### src/rtl/hazard_ctrl_if.sv
// Pipeline hazard-control signal bundle: ID/EX hazard sources in, pipeline steering out.
interface hazard_ctrl_if;
    logic [4:0]  ID_Rs;
    logic [4:0]  ID_Rt;
    logic        ID_Div;
    logic        EX_MemRead;
    logic [4:0]  EX_Rt;
    logic        Branch_Taken;
    logic        Cnt_Clr;
    logic        PC_Stall;
    logic        IFID_Stall;
    logic        IFID_Flush;
    logic        IDEX_Bubble;
    logic        Div_Busy;
    logic        Div_Done;
    logic [15:0] Stall_Cnt;

    modport master (
        output ID_Rs, ID_Rt, ID_Div, EX_MemRead, EX_Rt, Branch_Taken, Cnt_Clr,
        input  PC_Stall, IFID_Stall, IFID_Flush, IDEX_Bubble, Div_Busy, Div_Done, Stall_Cnt
    );

    modport slave (
        input  ID_Rs, ID_Rt, ID_Div, EX_MemRead, EX_Rt, Branch_Taken, Cnt_Clr,
        output PC_Stall, IFID_Stall, IFID_Flush, IDEX_Bubble, Div_Busy, Div_Done, Stall_Cnt
    );
endinterface

### src/rtl/hazard_ctrl.sv
// Hazard controller: branch flush, load-use stall and multi-cycle divide stall with a
// saturating stall-cycle counter.
module hazard_ctrl #(
    parameter int unsigned DIV_CYCLES = 32
) (
    input logic          Clk,
    input logic          Rst,
    hazard_ctrl_if.slave bus
);

    typedef enum logic {StRun, StDiv} state_t;

    localparam logic [7:0] LP_CNT_INIT = 8'(DIV_CYCLES - 1);

    state_t      r_state;
    logic [7:0]  r_cnt;
    logic [15:0] r_stall_cnt;

    logic w_lu;
    logic w_pc_stall;
    logic w_ifid_stall;
    logic w_ifid_flush;
    logic w_idex_bubble;
    logic w_div_busy;
    logic w_div_done;
    logic w_div_issue;

    assign w_lu = bus.EX_MemRead && (bus.EX_Rt != 5'd0) &&
                  ((bus.EX_Rt == bus.ID_Rs) || (bus.EX_Rt == bus.ID_Rt));

    assign w_div_issue = (r_state == StRun) && !bus.Branch_Taken && !w_lu && bus.ID_Div;

    // Outputs are forced low while reset is held, independent of the inputs.
    always_comb begin
        w_pc_stall    = 1'b0;
        w_ifid_stall  = 1'b0;
        w_ifid_flush  = 1'b0;
        w_idex_bubble = 1'b0;
        w_div_busy    = 1'b0;
        w_div_done    = 1'b0;
        if (!Rst) begin
            unique case (r_state)
                StRun: begin
                    if (bus.Branch_Taken) begin
                        w_ifid_flush  = 1'b1;
                        w_idex_bubble = 1'b1;
                    end else if (w_lu || bus.ID_Div) begin
                        w_pc_stall    = 1'b1;
                        w_ifid_stall  = 1'b1;
                        w_idex_bubble = 1'b1;
                    end
                end
                StDiv: begin
                    w_div_busy = 1'b1;
                    if (r_cnt != 8'd0) begin
                        w_pc_stall    = 1'b1;
                        w_ifid_stall  = 1'b1;
                        w_idex_bubble = 1'b1;
                    end else begin
                        w_div_done = 1'b1;
                    end
                end
                default: ;
            endcase
        end
    end

    always_ff @(posedge Clk or posedge Rst) begin
        if (Rst) begin
            r_state <= StRun;
            r_cnt   <= 8'd0;
        end else begin
            unique case (r_state)
                StRun: begin
                    if (w_div_issue) begin
                        r_state <= StDiv;
                        r_cnt   <= LP_CNT_INIT;
                    end
                end
                StDiv: begin
                    if (r_cnt != 8'd0) begin
                        r_cnt <= r_cnt - 8'd1;
                    end else begin
                        r_state <= StRun;
                    end
                end
                default: r_state <= StRun;
            endcase
        end
    end

    always_ff @(posedge Clk or posedge Rst) begin
        if (Rst) begin
            r_stall_cnt <= 16'd0;
        end else if (bus.Cnt_Clr) begin
            r_stall_cnt <= 16'd0;
        end else if (w_pc_stall && (r_stall_cnt != 16'hFFFF)) begin
            r_stall_cnt <= r_stall_cnt + 16'd1;
        end
    end

    assign bus.PC_Stall    = w_pc_stall;
    assign bus.IFID_Stall  = w_ifid_stall;
    assign bus.IFID_Flush  = w_ifid_flush;
    assign bus.IDEX_Bubble = w_idex_bubble;
    assign bus.Div_Busy    = w_div_busy;
    assign bus.Div_Done    = w_div_done;
    assign bus.Stall_Cnt   = r_stall_cnt;

endmodule

### src/flat_wrapper.sv
// flat-port wrapper written by rule: the top's interface ports become plain ports
module hazard_ctrl_flat 
#(
    parameter int unsigned DIV_CYCLES = 32
)
  (Clk, Rst, bus_ID_Rs, bus_ID_Rt, bus_ID_Div, bus_EX_MemRead, bus_EX_Rt, bus_Branch_Taken, bus_Cnt_Clr, bus_PC_Stall, bus_IFID_Stall, bus_IFID_Flush, bus_IDEX_Bubble, bus_Div_Busy, bus_Div_Done, bus_Stall_Cnt);
  hazard_ctrl_if bus_i ();
  input logic Clk;
  input logic Rst;
  input wire logic [$bits(bus_i.ID_Rs)-1:0] bus_ID_Rs;
  input wire logic [$bits(bus_i.ID_Rt)-1:0] bus_ID_Rt;
  input wire logic [$bits(bus_i.ID_Div)-1:0] bus_ID_Div;
  input wire logic [$bits(bus_i.EX_MemRead)-1:0] bus_EX_MemRead;
  input wire logic [$bits(bus_i.EX_Rt)-1:0] bus_EX_Rt;
  input wire logic [$bits(bus_i.Branch_Taken)-1:0] bus_Branch_Taken;
  input wire logic [$bits(bus_i.Cnt_Clr)-1:0] bus_Cnt_Clr;
  output wire logic [$bits(bus_i.PC_Stall)-1:0] bus_PC_Stall;
  output wire logic [$bits(bus_i.IFID_Stall)-1:0] bus_IFID_Stall;
  output wire logic [$bits(bus_i.IFID_Flush)-1:0] bus_IFID_Flush;
  output wire logic [$bits(bus_i.IDEX_Bubble)-1:0] bus_IDEX_Bubble;
  output wire logic [$bits(bus_i.Div_Busy)-1:0] bus_Div_Busy;
  output wire logic [$bits(bus_i.Div_Done)-1:0] bus_Div_Done;
  output wire logic [$bits(bus_i.Stall_Cnt)-1:0] bus_Stall_Cnt;
  assign bus_i.ID_Rs = bus_ID_Rs;
  assign bus_i.ID_Rt = bus_ID_Rt;
  assign bus_i.ID_Div = bus_ID_Div;
  assign bus_i.EX_MemRead = bus_EX_MemRead;
  assign bus_i.EX_Rt = bus_EX_Rt;
  assign bus_i.Branch_Taken = bus_Branch_Taken;
  assign bus_i.Cnt_Clr = bus_Cnt_Clr;
  assign bus_PC_Stall = bus_i.PC_Stall;
  assign bus_IFID_Stall = bus_i.IFID_Stall;
  assign bus_IFID_Flush = bus_i.IFID_Flush;
  assign bus_IDEX_Bubble = bus_i.IDEX_Bubble;
  assign bus_Div_Busy = bus_i.Div_Busy;
  assign bus_Div_Done = bus_i.Div_Done;
  assign bus_Stall_Cnt = bus_i.Stall_Cnt;
  hazard_ctrl #(.DIV_CYCLES(DIV_CYCLES)) u_core (.Clk(Clk), .Rst(Rst), .bus(bus_i));
endmodule
### config.mk
export PLATFORM = asap7
export DESIGN_NAME = hazard_ctrl_flat
export DESIGN_NICKNAME = d
export VERILOG_FILES = /design/src/rtl/hazard_ctrl_if.sv /design/src/rtl/hazard_ctrl.sv /design/src/flat_wrapper.sv
export SDC_FILE = /design/constraint.sdc
export NUM_CORES = 1
export LEC_CHECK = 0
export ABC_AREA = 1
export BUFFER_PORTS_ARGS = -buffer_cell BUFx2_ASAP7_75t_R
export CAP_MARGIN = 20
export CORE_MARGIN = 1
export CORE_UTILIZATION = 57
export CORNER = TC
export DETAILED_ROUTE_END_ITERATION = 10
export GPL_TIMING_DRIVEN = 0
export HOLD_SLACK_MARGIN = 6.0
export MAX_ROUTING_LAYER = M5
export PLACE_DENSITY = 0.91
export SETUP_SLACK_MARGIN = 50.0
export SYNTH_ARGS = -nofsm -noshare
export SYNTH_HDL_FRONTEND = slang
export SYNTH_SLANG_ARGS = --single-unit
export TNS_END_PERCENT = 10
### constraint.sdc
# times in ps, capacitances in fF
create_clock -name Clk -period 460 [get_ports Clk]
set_input_delay 23 -clock Clk [delete_from_list [all_inputs] [get_ports Clk]]
set_output_delay 23 -clock Clk [all_outputs]
set_load 2 [all_outputs]
### asap7_excerpts/config.mk
# Some lines of asap7/config.mk
# A value set with ?= is a default, which the design's own settings replace.
export DONT_USE_CELLS          = *x1p*_ASAP7* *xp*_ASAP7*
export DONT_USE_CELLS          += SDF* ICG*
export MIN_ROUTING_LAYER       ?= M2
export MIN_CLK_ROUTING_LAYER   ?= M4
export MAX_ROUTING_LAYER       ?= M7
### asap7_excerpts/tech.lef
# Some lines of asap7/lef/asap7_tech_1x_201209.lef
LAYER M1
  TYPE ROUTING ;
  DIRECTION VERTICAL ;
  PITCH 0.036 ;
  WIDTH 0.018 ;
END M1
LAYER M2
  TYPE ROUTING ;
  DIRECTION HORIZONTAL ;
  WIDTH 0.018 ;
  PITCH 0.045 0.036 ;
END M2
LAYER M3
  TYPE ROUTING ;
  DIRECTION VERTICAL ;
  PITCH 0.036 ;
  WIDTH 0.018 ;
END M3
LAYER M4
  TYPE ROUTING ;
  DIRECTION HORIZONTAL ;
  PITCH 0.048 ;
  WIDTH 0.024 ;
END M4
LAYER M5
  TYPE ROUTING ;
  DIRECTION VERTICAL ;
  PITCH 0.048 ;
  WIDTH 0.024 ;
END M5
LAYER M6
  TYPE ROUTING ;
  DIRECTION HORIZONTAL ;
  PITCH 0.064 ;
  WIDTH 0.032 ;
END M6
LAYER M7
  TYPE ROUTING ;
  DIRECTION VERTICAL ;
  PITCH 0.064 ;
  WIDTH 0.032 ;
  TYPE ROUTING ;
  DIRECTION VERTICAL ;
END M7
# Some lines of asap7/lef/asap7sc7p5t_28_R_1x_220121a.lef
SITE asap7sc7p5t
  CLASS CORE ;
  SIZE 0.054 BY 0.270 ;
END asap7sc7p5t
### asap7_excerpts/setRC.tcl
# Some lines of asap7/setRC.tcl
# kohm/um and fF/um, for estimates until the routed wires are extracted.
set_layer_rc -layer M2 -resistance 4.62311E-02 -capacitance 1.84542E-01
set_layer_rc -layer M3 -resistance 3.63251E-02 -capacitance 1.53955E-01
set_layer_rc -layer M4 -resistance 2.03083E-02 -capacitance 1.89434E-01
set_layer_rc -layer M5 -resistance 1.93005E-02 -capacitance 1.71593E-01
set_layer_rc -layer M6 -resistance 1.18619E-02 -capacitance 1.76146E-01
set_layer_rc -layer M7 -resistance 1.25311E-02 -capacitance 1.47030E-01
set_wire_rc -signal -resistance 3.23151E-02 -capacitance 1.73323E-01
set_wire_rc -clock -resistance 5.13971E-02 -capacitance 1.44549E-01
### asap7_excerpts/cells.lib
/* Parts of the Liberty data used for synthesis and timing (excerpt, values as in the source). It
   holds, for a selection of cell families, the type with the most instances after synthesis (run
   1). It also covers part of the worst setup path after synthesis (run 1). Some of that path's arcs
   have their delay table, with only the index points near the path's slews and loads. The other
   tables are samples, cut to their first index points. Units and nominal conditions, the same in
   each file, are given once. Everything else is left out. */
/* asap7/lib/NLDM/asap7sc7p5t_INVBUF_RVT_TT_nldm_220122.lib.gz */
library (asap7sc7p5t_INVBUF_RVT_TT_nldm_211120) {
  delay_model : table_lookup;
  capacitive_load_unit (1,ff);
  leakage_power_unit : "1pW";
  time_unit : "1ps";
  voltage_unit : "1V";
  input_threshold_pct_fall : 50;
  input_threshold_pct_rise : 50;
  nom_temperature : 25;
  nom_voltage : 0.7;
  output_threshold_pct_fall : 50;
  output_threshold_pct_rise : 50;
  slew_lower_threshold_pct_fall : 10;
  slew_lower_threshold_pct_rise : 10;
  slew_upper_threshold_pct_fall : 90;
  slew_upper_threshold_pct_rise : 90;
  operating_conditions (PVT_0P7V_25C) {
    process : 1;
    temperature : 25;
    voltage : 0.7;
  }
  lu_table_template (delay_template_7x7_x1) {
    variable_1 : input_net_transition;
    variable_2 : total_output_net_capacitance;
  }
  cell (BUFx4f_ASAP7_75t_R) {
    area : 0.11664;
    pin (Y) {
      direction : output;
      function : "A";
      max_capacitance : 184.32;
      timing () {
        related_pin : "A";
        timing_sense : positive_unate;
        timing_type : combinational;
        cell_rise (delay_template_7x7_x1) {
          index_1 ("40, 80, 160");
          index_2 ("5.76, 11.52, 23.04");
          values ( \
            "29.9432, 36.0322, 47.7255", \
            "37.0291, 43.1207, 54.7874", \
            "46.5613, 52.7835, 64.3543" \
          );
        }
      }
    }
    pin (A) {
      direction : input;
      capacitance : 1.00419;
    }
  }
  cell (INVx1_ASAP7_75t_R) {
    area : 0.04374;
    leakage_power () {
      value : 51.1588;
    }
    pin (Y) {
      direction : output;
      function : "!A";
      max_capacitance : 46.08;
    }
    pin (A) {
      direction : input;
      capacitance : 0.619928;
    }
  }
}
/* asap7/lib/NLDM/asap7sc7p5t_SEQ_RVT_TT_nldm_220123.lib */
library (asap7sc7p5t_SEQ_RVT_TT_nldm_220123) {
  lu_table_template (delay_template_7x7) {
    variable_1 : input_net_transition;
    variable_2 : total_output_net_capacitance;
  }
  power_lut_template (passive_power_template_7x1) {
    variable_1 : input_transition_time;
  }
  cell (DFFASRHQNx1_ASAP7_75t_R) {
    area : 0.37908;
    leakage_power () {
      value : 288.555;
    }
    pin (QN) {
      direction : output;
      function : "IQN";
      max_capacitance : 46.08;
      timing () {
        related_pin : "CLK";
        timing_sense : non_unate;
        timing_type : rising_edge;
        cell_rise (delay_template_7x7) {
          index_1 ("5, 10");
          index_2 ("2.88, 5.76");
          values ( \
            "65.0016, 79.1087", \
            "66.7304, 80.8384" \
          );
        }
      }
    }
    pin (CLK) {
      direction : input;
      capacitance : 0.462899;
      internal_power () {
        when : "(!D * !RESETN * !SETN * !QN)";
        rise_power (passive_power_template_7x1) {
          index_1 ("5, 10");
          values ( \
            "0.267014, 0.264108" \
          );
        }
      }
    }
    pin (D) {
      direction : input;
      capacitance : 0.561679;
    }
    pin (RESETN) {
      direction : input;
      capacitance : 0.73979;
    }
    pin (SETN) {
      direction : input;
      capacitance : 1.07945;
    }
    ff (IQN,IQNN) {
      clear : "!SETN";
      clocked_on : "CLK";
      next_state : "!D";
      preset : "!RESETN";
    }
  }
}
/* asap7/lib/NLDM/asap7sc7p5t_SIMPLE_RVT_TT_nldm_211120.lib.gz */
library (asap7sc7p5t_SIMPLE_RVT_TT_nldm_211120) {
  lu_table_template (delay_template_7x7_x1) {
    variable_1 : input_net_transition;
    variable_2 : total_output_net_capacitance;
  }
  cell (NAND2x1_ASAP7_75t_R) {
    area : 0.08748;
    leakage_power () {
      value : 91.2355;
    }
    pin (Y) {
      direction : output;
      function : "(!A) + (!B)";
      max_capacitance : 46.08;
    }
    pin (A) {
      direction : input;
      capacitance : 0.990183;
    }
    pin (B) {
      direction : input;
      capacitance : 0.990331;
    }
  }
  cell (NAND3x2_ASAP7_75t_R) {
    area : 0.2916;
    pin (Y) {
      direction : output;
      function : "(!A) + (!B) + (!C)";
      max_capacitance : 92.16;
      timing () {
        related_pin : "A";
        timing_sense : negative_unate;
        timing_type : combinational;
        cell_rise (delay_template_7x7_x1) {
          index_1 ("20, 40");
          index_2 ("2.88, 5.76");
          values ( \
            "18.3944, 24.4955", \
            "24.3837, 31.6093" \
          );
        }
      }
    }
    pin (A) {
      direction : input;
      capacitance : 2.64384;
    }
    pin (B) {
      direction : input;
      capacitance : 2.58437;
    }
    pin (C) {
      direction : input;
      capacitance : 2.38467;
    }
  }
  cell (NOR2x1_ASAP7_75t_R) {
    area : 0.08748;
    leakage_power () {
      value : 82.0628;
    }
    pin (Y) {
      direction : output;
      function : "(!A * !B)";
      max_capacitance : 46.08;
    }
    pin (A) {
      direction : input;
      capacitance : 1.00136;
    }
    pin (B) {
      direction : input;
      capacitance : 1.01718;
    }
  }
  cell (NOR3x2_ASAP7_75t_R) {
    area : 0.2916;
    pin (Y) {
      direction : output;
      function : "(!A * !B * !C)";
      max_capacitance : 92.16;
      timing () {
        related_pin : "A";
        timing_sense : negative_unate;
        timing_type : combinational;
        cell_fall (delay_template_7x7_x1) {
          index_1 ("20, 40, 80");
          index_2 ("2.88, 5.76, 11.52, 23.04");
          values ( \
            "16.4312, 21.3697, 31.0792, 50.1119", \
            "21.3755, 27.9257, 37.9333, 56.8102", \
            "28.3242, 36.9405, 50.3461, 71.2372" \
          );
        }
      }
    }
    pin (A) {
      direction : input;
      capacitance : 2.66285;
    }
    pin (B) {
      direction : input;
      capacitance : 2.60414;
    }
    pin (C) {
      direction : input;
      capacitance : 2.40228;
    }
  }
}
==> Use of the excerpt's cells after synthesis (run 1) <==
{ "synth_cells_by_type": {"columns": ["cell", "count", "area_um2"], "rows": [
  ["NAND2x1", 37, 3.237],
  ["INVx1", 26, 1.137],
  ["DFFASRHQNx1", 25, 9.477],
  ["NOR2x1", 22, 1.925],
  ["NAND3x2", 2, 0.583],
  ["NOR3x2", 1, 0.292],
  ["BUFx4f", 1, 0.117],
  ["types not in the excerpt (22)", 119, 13.574],
  ["all cells", 233, 30.341]
]} }

==> Cell delays on the worst setup path before layout (run 1) <==
Ideal clock, no wire load.
{ "synth_launch": {"path_type": "reg2reg", "launch_clock_arrival_ps": 0.0} }
{ "synth_path_arcs": {"columns": ["cell", "arc", "edges", "input_transition_ps", "fanout", "output_load_fF", "arc_delay_ps"], "rows": [
  ["DFFASRHQNx1", "CLK -> QN", "rise -> rise", 0.0, 2, 3.06, 64.1],
  ["NOR2x2", "A -> Y", "rise -> fall", 40.8, 4, 4.73, 26.0],
  ["NAND3x2", "A -> Y", "fall -> rise", 27.8, 4, 4.52, 24.5],
  ["NOR2x2", "B -> Y", "rise -> fall", 34.7, 4, 4.74, 22.5],
  ["NAND3x2", "A -> Y", "fall -> rise", 31.0, 4, 5.22, 27.1],
  ["NOR3x2", "A -> Y", "rise -> fall", 37.7, 7, 7.41, 30.0],
  ["NAND2x2", "B -> Y", "fall -> rise", 41.8, 2, 1.64, 18.9],
  ["NOR2x1", "B -> Y", "rise -> fall", 20.1, 2, 1.97, 16.7],
  ["OAI21x1", "A2 -> Y", "fall -> rise", 22.4, 6, 5.95, 35.4],
  ["BUFx4f", "A -> Y", "rise -> rise", 60.6, 10, 9.96, 38.0],
  ["NAND2x1", "B -> Y", "rise -> fall", 26.9, 1, 2.04, 16.6],
  ["NAND2x2", "B -> Y", "fall -> rise", 20.0, 1, 0.56, 11.3]
]} }
{ "synth_path_end": {"arrival_time_ps": 331.2, "required_ps": 439.2, "slack_ps": 108.0} }

==> results of run 1 <==
-- path summary, 6_finish.rpt --
check / depth (start not counted) / slack (ps) / end
worst max-delay path: 11 / 69 / u_core.bus.Stall_Cnt[7]$_DFFE_PP0P_
worst min-delay path: 4 / 12 / u_core.bus.Stall_Cnt[12]$_DFFE_PP0P_
worst max register to register: 11 / 69 / u_core.bus.Stall_Cnt[7]$_DFFE_PP0P_
worst min register to register: 1 / 57 / u_core.bus.Stall_Cnt[13]$_DFFE_PP0P_
max in group asynchronous: 3 / 412 / u_core.bus.Stall_Cnt[10]$_DFFE_PP0P_
min in group asynchronous: 3 / 15 / u_core.r_cnt[2]$_DFFE_PP0P_
-- sequential cells by signal, indices dropped and copies added, names as in the netlist --
| name | flops |
|---|---|
| u_core.r_cnt | 8 |
| u_core.bus.Stall_Cnt | 16 |
| u_core.r_state | 1 |
-- worst reg2reg max path, stage delays in order, from the launching register on --
cell         delay (ps)
DFFASRHQNx1          75
NOR2x1               28
NAND3x2              30
NOR2x2               25
NAND3x2              30
NOR3x2               32
NAND2x2              21
NOR2x1               18
OAI21x1              41
BUFx4f               42
NAND2x1              20
NAND2x2              13
-- metal layers --
metal	up-vias	part of all wire, %	GRT usage, %
M7	-	0	-
M3	114	51	14.9
M4	24	8.4	2.06
M1	837	-	-
M5	0	4.1	2.69
M6	0	0	-
M2	1042	37	15.9
-- cells in the mapped netlist, types with 4 or more instances --
master | instances | share of area [%]
INVx1 | 26 | 3.7
AOI21x1 | 12 | 4.6
OA21x2 | 7 | 2.4
OAI21x1 | 9 | 3.5
NAND2x1 | 37 | 11
NOR3x1 | 4 | 2.1
XNOR2x2 | 7 | 3.7
NAND2x2 | 13 | 6.2
NOR2x1 | 22 | 6.3
AO21x1 | 9 | 2.6
NAND3x1 | 4 | 2.1
DFFASRHQNx1 | 25 | 31
NOR2x2 | 5 | 2.4
OR3x1 | 4 | 1.2
INVx2 | 12 | 2.3
AND3x1 | 10 | 2.9
XOR2x2 | 6 | 3.2
AND2x2 | 8 | 2.3
-- final cells by class --
cell class / count / area [um^2]
Buffer: 4 / 0.481
Clock buffer: 4 / 0.423
Fill cell: 265 / 14.3
Inverter: 39 / 1.92
Multi-Input combinational cell: 164 / 18.4
Sequential cell: 25 / 9.48
Tap cell: 52 / 1.52
Tie cell: 25 / 1.09
Timing Repair Buffer: 43 / 3.13
-- per-stage QoR --
step	power (mW)	instance area, um^2	cells
floorplan	0.161	31.4	257
global placement	0.177	35.9	350
detailed placement	0.179	35.9	350
CTS	0.214	36.5	356
global route	0.220	36.5	356
finish	0.213	36.5	356
-- report_power, final --
group	total, mW	switching, mW	internal [mW]
Combinational	0.0998	0.0561	0.0436
Sequential	0.0775	0.0153	0.0622
Clock	0.0354	0.0195	0.0159
Total	0.213	0.0909	0.122
-- cells by family after synthesis --
| family | Yosys count |
|---|---|
| buffers and inverters | 43 |
| XOR/XNOR | 13 |
| AO/OA/AOI/OAI | 40 |
| AND/OR/NAND/NOR | 111 |
| other | 1 |
| flip-flops | 25 |
==> flow_metrics.tcl, run 1 <==
set metrics [dict create \
    outcome "finished clean" \
    final-setup-viol-count 0 \
    clockBufferDepth 2 \
    synth_compound_area_share_pct 14.4 \
    setup-tns-final_ps 0 \
    core_um2 50.8 \
    grt_pass1_wl_um 840 \
    maxCapViolations 0 \
    clock_latency_ps 50 \
    place_congestion 0.550 \
    antennaDiodeCount 0 \
    ant_nets 0 \
    first_pass_iters 4 \
    startpoint_type "flop" \
    crit_buf_inv 1 \
    hp-class "in2reg" \
    drt_iter0_markers 23 \
    syn2layout_area_growth_pct 20.2 \
    synth_comb_area_leader "simple AND/OR/NAND/NOR gates" \
    fin_crit_ps 391 \
    clk_pin_slew_ps 43 \
    cts-resized-gates 0 \
    cts_root_buffer "BUFx2" \
    synth-seq-cells 25 \
    synthCells 233 \
    wire_per_inst_um 1.38 \
    synth_fa_ha_area_share_pct 0 \
    initial_utilization_pct 59.7 \
    drcViolationCount 0 \
    grt_max_degree 29 \
    vdd_drop_max_mv 1.63 \
    whs_ps 12.3 \
    path_class "reg2reg" \
    clock.fmax_mhz 2560 \
    slew_viol_final 0 \
    grt_overflow 0 \
    critPathMaxFanout 10 \
    die_w_um 9.30 \
    endpoint_kind "flop" \
    worstSetupStartpoint "u_core.bus.Stall_Cnt[3]$_DFFE_PP0P_" \
    post-place-ws_ps 76.5 \
    synthSimpleGateAreaFrac_pct 39.5 \
    synth_flop_cell "DFFASRHQNx1" \
    syn_avg_cell_area_um2 0.130 \
    yosys_warnings 1 \
    vias 2017 \
    first_global_vias 2034 \
    cp_data_required_time_ps 494 \
    htree_levels 1 \
    maxSlewHeadroom_pct 61.6 \
    drt-total-wl_um 490 \
    hold_start "bus_Cnt_Clr" \
    cts_made_buffers 3 \
    power_density_mw_per_mm2 5830 \
    yosysSeqAreaShare_pct 31.2 \
    synth_cell_types 29 \
    tightest_slew_ps 123 \
    avgViaCountPerCell 5.67 \
    cts.sinks 25 \
    hold_viol 0 \
    leakage_nw 26.9 \
    rows 26 \
    die-area_um2 86.4 \
    cp_top_family "simple AND/OR/NAND/NOR gates" \
    nets 326 \
    wl_m4_um 41 \
    rsz0062_at_grt "no" \
    layout_common_cells "47 x BUFx2, 37 x NAND2x1, 26 x INVx1" \
    io_buffer_count 41 \
    critical_path.cell_chain "NOR2x1, NAND3x2, NOR2x2, NAND3x2, NOR3x2, NAND2x2, NOR2x1, OAI21x1, BUFx4f, NAND2x1, NAND2x2" \
    cts_hold_buf 2 \
    cpMaxStageDelayCell "DFFASRHQNx1" \
    dp.final_hpwl_um 405 \
    dr_wl_m3_um 248 \
    async_flop_share_pct 100 \
    cp.arrival_ps 425 \
    synth_xor_area_share_pct 6.87 \
    final_core_util_pct 71.8 \
    cpPeakStageDelay_ps 75 \
    fin_crit_sh_pct 84.9 \
    drive_above_1_share_pct 37.8 \
    cts_tree "built" \
    grtUsageTotal_pct 9.52 \
    num_io_pins 43 \
    wl_m2_um 180 \
    die_h_um 9.30 \
    layout_commonest_cell "BUFx2" \
    cts_setup_buffers 0 \
    fin_ws_ps 69.4 \
    fin_skew_ps 4.81 \
    netlist_area_um2 30.3 \
    reg2reg_from "u_core.bus.Stall_Cnt[3]$_DFFE_PP0P_" \
]
(Power assumes the default switching activity.)
==> inputs of run 2 (changes only) <==
==> constraint.sdc (replaced) <==
# times in ps, capacitances in fF
create_clock -name Clk -period 400 [get_ports Clk]
set_input_delay 20 -clock Clk [delete_from_list [all_inputs] [get_ports Clk]]
set_output_delay 20 -clock Clk [all_outputs]
set_load 2 [all_outputs]
==> run 2 against run 1 <==
Sequential share of layout area fell by 0.95 points. Final cell count rose by 4.2%. Critical path depth did not move. Cell area rose by 3.8%. Die area did not move. Setup slack got worse by 16 ps. Critical path type unchanged. Sequential power rose by 9.4%. Count of clock-buffer cells in the layout did not move. Sequential cell count did not move. Largest power group unchanged. Register-to-register slack got worse by 16 ps. Core utilization rose by 2.7 points.
==> flow_metrics.tcl, run 2 (synthesis results as in run 1) <==
set metrics [dict create \
    clockBufferDepth 2 \
    grtUsageTotal_pct 9.70 \
    io_buffer_count 41 \
    clock.fmax_mhz 2890 \
    drive_above_1_share_pct 40.8 \
    drcViolationCount 0 \
    cts_root_buffer "BUFx2" \
    worstSetupStartpoint "u_core.bus.Stall_Cnt[0]$_DFFE_PP0P_" \
    endpoint_kind "flop" \
    maxSlewHeadroom_pct 61.4 \
    whs_ps 11.4 \
    avgViaCountPerCell 5.56 \
    cp_data_required_time_ps 434 \
    reg2reg_from "u_core.bus.Stall_Cnt[0]$_DFFE_PP0P_" \
    setup-tns-final_ps 0 \
    antennaDiodeCount 0 \
    swShare_pct 41.6 \
    final-setup-viol-count 0 \
    die_w_um 9.30 \
    switching_power_mw 0.108 \
    seqPwrFrac_pct 32.6 \
    fin_crit_ps 346 \
    drt-total-wl_um 509 \
    path_class "reg2reg" \
    layout_commonest_cell "BUFx2" \
    hp-class "in2async" \
    first_global_vias 2067 \
    internal_power_mw 0.152 \
    cts_made_buffers 3 \
    grt_overflow 0 \
    final_core_util_pct 74.5 \
    pwr-share-clk_pct 15.7 \
    hold_viol 0 \
    ant_nets 0 \
    core_um2 50.8 \
    tightest_slew_ps 124 \
    seq_area_um2 9.48 \
    grt_max_degree 29 \
    num_io_pins 43 \
    clock_latency_ps 51 \
    startpoint_type "flop" \
    grt_pass1_wl_um 852 \
    wire_per_inst_um 1.37 \
    pwr-share-comb_pct 51.7 \
    fin_crit_sh_pct 86.6 \
    nets 341 \
    rows 26 \
    cts-resized-gates 0 \
    power_density_mw_per_mm2 6860 \
    vias 2063 \
    initial_utilization_pct 59.7 \
    die_h_um 9.30 \
    cts_tree "built" \
    first_pass_iters 2 \
    slew_viol_final 0 \
    multi_input_area_um2 18.4 \
    rsz0062_at_grt "yes" \
    place_congestion 0.573 \
    cts.sinks 25 \
    syn2layout_area_growth_pct 24.7 \
    largest_reg_flops 16 \
    vdd_drop_max_mv 2.23 \
    layout_common_cells "48 x BUFx2, 37 x NAND2x1, 26 x INVx1" \
    cp.arrival_ps 381 \
    htree_levels 1 \
    total_power_mw 0.260 \
    leakage_nw 29.4 \
    die-area_um2 86.4 \
    maxCapViolations 0 \
    drt_iter0_markers 26 \
    critPathMaxFanout 10 \
    worst-r2r-cell-count 11 \
    fillers 244 \
    outcome "finished clean" \
    fin_skew_ps 5.48 \
    dp.final_hpwl_um 406 \
    clk_pin_slew_ps 43 \
]
-- run 2: what timing repair did --
action,in CTS,in global routing
hold endpoints to repair,29,0
setup buffers,6,8
endpoints found under the setup margin,15,14
hold buffers,3,0
pin swaps,1,2
-- run 2: power by group through the flow --
stage          logic, mW  registers [mW]  clock network [mW]
3_3_place_gp       0.114          0.0905                   0
5_1_grt            0.140          0.0856              0.0436
3_5_place_dp       0.116          0.0908                   0
4_1_cts            0.131          0.0847              0.0417
6_report           0.134          0.0848              0.0408
2_1_floorplan     0.0966          0.0890                   0
-- run 2: metrics by stage --
stage / instance area, um^2 / cells / worst slack, ps
after floorplan: 31.4 / 257 / 51.4
after global placement: 35.9 / 350 / 30.3
after detailed placement: 35.9 / 350 / 25.3
after CTS: 37.1 / 363 / 49.1
after global routing: 37.8 / 371 / 39.9
final: 37.8 / 371 / 53.6
-- run 2: layer usage --
layer | track usage, % | routed length [um] | share of wire, %
M2 | 15.5 | 188 | 37
M3 | 16.4 | 273 | 54
M4 | 1.78 | 28 | 5.5
M5 | 2.20 | 17 | 3.3
M6 | - | 0 | 0
M7 | - | 0 | 0
-- run 2: area by class of cell --
cell class	instances	share of cell area, %
Clock buffer	4	1.12
Buffer	4	1.35
Timing Repair Buffer	58	11.9
Tie cell	25	2.89
Sequential cell	25	25.0
Inverter	39	5.08
Multi-Input combinational cell	164	48.7
Tap cell	52	4.01
-- run 2: final timing paths --
path / slack, ps / endpoint
max: 54 / u_core.bus.Stall_Cnt[6]$_DFFE_PP0P_
min: 11 / u_core.r_cnt[7]$_DFFE_PP0P_
max reg2reg: 54 / u_core.bus.Stall_Cnt[6]$_DFFE_PP0P_
min reg2reg: 59 / u_core.bus.Stall_Cnt[13]$_DFFE_PP0P_
max in group asynchronous: 354 / u_core.bus.Stall_Cnt[6]$_DFFE_PP0P_
min in group Clk: 20 / u_core.r_cnt[6]$_DFFE_PP0P_
-- run 2: worst max-delay path: stages, from the launching register on --
cell	delay (ps)
DFFASRHQNx1	78
NOR2x2	28
NAND3x2	26
NOR2x2	23
NAND3x2	28
NOR3x2	29
NAND2x2	18
NOR2x1	17
OAI21x1	21
BUFx6f	29
NAND2x1	16
NAND2x2	12
==> inputs of run 3 (changes only) <==
--- a/config.mk
+++ b/config.mk
@@ -5,11 +5,10 @@
 export SDC_FILE = /design/constraint.sdc
 export NUM_CORES = 1
 export LEC_CHECK = 0
-export ABC_AREA = 1
 export BUFFER_PORTS_ARGS = -buffer_cell BUFx2_ASAP7_75t_R
 export CAP_MARGIN = 20
 export CORE_MARGIN = 1
-export CORE_UTILIZATION = 57
+export CORE_UTILIZATION = 55
 export CORNER = TC
 export DETAILED_ROUTE_END_ITERATION = 10
 export GPL_TIMING_DRIVEN = 0
==> run 3 against run 2 <==
Setup slack gained 5.9 ps. Largest power group unchanged. Die area shrank 14%. Critical endpoint is now u_core.bus.Stall_Cnt[10]$_DFFE_PP0P_. Global-route usage grew 0.70 points. Clock skew shrank 0.76 ps. Register-to-register slack gained 6 ps.
==> flow_metrics.tcl, run 3 <==
set metrics [dict create \
    layout_common_cells "54 x BUFx2, 25 x INVx1, 25 x DFFASRHQNx1, 25 x TIEHIx1, 12 x XNOR2x2" \
    antennaDiodeCount 0 \
    fin_ws_ps 59.5 \
    crit_buf_inv 1 \
    wire_per_inst_um 1.57 \
    cp_data_required_time_ps 439 \
    setup-tns-final_ps 0 \
    maxSlewHeadroom_pct 62.0 \
    yosys_warnings 1 \
    clock.fmax_mhz 2940 \
    finish.instance_area_um2 30.9 \
    async_flop_share_pct 100 \
    first_global_vias 1798 \
    r2r_end "u_core.bus.Stall_Cnt[10]$_DFFE_PP0P_" \
    startpoint_type "flop" \
    fin_crit_ps 341 \
    io_buffer_count 41 \
    synth_xor_area_share_pct 8.00 \
    die_h_um 8.62 \
    cp.arrival_ps 379 \
    fin_crit_sh_pct 85.1 \
    power_density_mw_per_mm2 6840 \
    largest_reg_flops 16 \
    grt_overflow 0 \
    drive_above_1_share_pct 42.2 \
    yosys-top-cells-count "26 x INVx1, 25 x DFFASRHQNx1, 12 x XNOR2x2" \
    fillers 247 \
    clk_pin_slew_ps 41 \
    slew_viol_final 0 \
    leakage_nw 23.1 \
    nets 280 \
    maxCapViolations 0 \
    critPathMaxFanout 10 \
    worst-r2r-cell-count 7 \
    wl_m2_um 168 \
    htree_levels 1 \
    synth_cell_types 28 \
    final_cells 306 \
    cp_top_family "simple AND/OR/NAND/NOR gates" \
    initial_utilization_pct 56.4 \
    rsz0062_at_grt "yes" \
    hp-class "in2async" \
    hold_viol 0 \
    cpPeakStageDelay_ps 80 \
    whs_ps 10.4 \
    grt_pass1_wl_um 775 \
    netlist_area_um2 24.1 \
    critical_path.cell_chain "OR5x1, OR4x2, NOR3x2, AO21x2, BUFx6f, OA21x2, OA21x2" \
    fin_skew_ps 4.73 \
    cts_root_buffer "BUFx2" \
    wl_m4_um 49 \
    clockBufferDepth 2 \
    worstSetupStartpoint "u_core.bus.Stall_Cnt[3]$_DFFE_PP0P_" \
    cpMaxStageDelayCell "DFFASRHQNx1" \
    synth_most_common_cell "INVx1" \
    layout_commonest_cell "BUFx2" \
    dr_wl_m3_um 243 \
    synth_flop_cell "DFFASRHQNx1" \
    post-place-ws_ps 40.7 \
    place_area_um2 29.5 \
    cts_tree "built" \
    synthCells 177 \
    drt_iter0_markers 43 \
    final_core_util_pct 72.3 \
    synth_compound_area_share_pct 20.7 \
    cts_made_buffers 3 \
    syn_avg_cell_area_um2 0.136 \
    synth_fa_ha_area_share_pct 0 \
    drt-total-wl_um 479 \
    outcome "finished clean" \
    endpoint_kind "flop" \
    ant_nets 0 \
    grt_max_degree 29 \
    cts.sinks 25 \
    synth_largest_area_cell "DFFASRHQNx1" \
    grtUsageTotal_pct 10.4 \
    synthSimpleGateAreaFrac_pct 24.9 \
    syn2layout_area_growth_pct 28.3 \
    core_um2 42.7 \
    place_congestion 0.556 \
    yosys.area.top_type_share_pct 39.4 \
    yosysSeqAreaShare_pct 39.4 \
    dp.final_hpwl_um 355 \
    crit_path_frequent_cell "OA21x2" \
    path_class "reg2reg" \
    die_w_um 8.62 \
    reg2reg_setup_slack_ps 59 \
    placed_cells 290 \
    tightest_slew_ps 122 \
    drcViolationCount 0 \
    final-setup-viol-count 0 \
    num_io_pins 43 \
    synth-seq-cells 25 \
    ys_top_cells_by_area "DFFASRHQNx1 39%, XNOR2x2 8.0%, INVx1 4.7%" \
    die-area_um2 74.2 \
    avgViaCountPerCell 6.34 \
    total_power_mw 0.211 \
    vias 1939 \
    vdd_drop_max_mv 1.99 \
    synth_comb_area_leader "simple AND/OR/NAND/NOR gates" \
    clock_latency_ps 50 \
    rows 24 \
    reg2reg_from "u_core.bus.Stall_Cnt[3]$_DFFE_PP0P_" \
    first_pass_iters 2 \
    cp.depth 7 \
]
-- run 3: changes by cell type in the layout (fill, tap and decap cells not counted), moves of 6 or more --
cell	previous run	this run
INVx2	12	1
OR2x2	0	6
BUFx2	48	54
XOR2x2	6	0
NAND2x1	37	4
NAND2x2	13	0
OR3x1	4	10
NOR2x1	22	8
-- run 3: final cells by class --
cell class | count | area, um^2 | share of cell area [%]
buffer | 6 | 0.510 | 1.65
clock buffer | 4 | 0.292 | 0.944
timing repair buffer | 53 | 3.98 | 12.9
multi-input combinational | 119 | 13.0 | 42.0
inverter | 26 | 1.15 | 3.73
tie | 25 | 1.09 | 3.54
sequential | 25 | 9.48 | 30.7
tap | 48 | 1.40 | 4.53
-- run 3: worst min-delay path, stage by stage --
cell and delay [ps]:
BUFx2 18, BUFx2 20, INVx2 45
-- run 3: layer usage --
metal  vias to the layer above  global-route usage (%)  part of all wire, %
M1                         741                       -                    -
M2                        1055                    17.5                   35
M3                         122                    16.0                   51
M4                          21                    2.47                   10
M5                           0                    2.82                  3.8
M6                           0                       -                    0
M7                           -                       -                    0
-- run 3: timing repair --
action | CTS | global route
setup endpoints to repair | 2 | 2
setup buffers | 3 | 5
gates resized for setup | 2 | 1
hold buffers | 3 | 1
endpoints found under the hold margin | 5 | 25
pin swaps | 0 | 3
-- run 3: power by group --
part | leakage, nW | internal (mW) | switching (mW)
combinational | 19.0 | 0.0547 | 0.0471
sequential | 3.86 | 0.0676 | 0.00992
clock | 0.273 | 0.0103 | 0.0215
total | 23.1 | 0.133 | 0.0786
-- run 3: worst max-delay path by stage --
stage                                                 to
finish              u_core.bus.Stall_Cnt[10]$_DFFE_PP0P_
global route                                bus_PC_Stall
CTS                                         bus_PC_Stall
detailed placement   u_core.bus.Stall_Cnt[1]$_DFFE_PP0P_
global placement     u_core.bus.Stall_Cnt[1]$_DFFE_PP0P_
floorplan           u_core.bus.Stall_Cnt[10]$_DFFE_PP0P_
-- run 3: cell families (layout without fill, tap and decap cells) --
| group | count (synthesis) | in the layout |
|---|---|---|
| flops | 25 | 25 |
| other cells | 1 | 25 |
| compound gates | 45 | 45 |
| buf+inv | 32 | 89 |
| xor+xnor | 12 | 12 |
| simple gates | 62 | 62 |
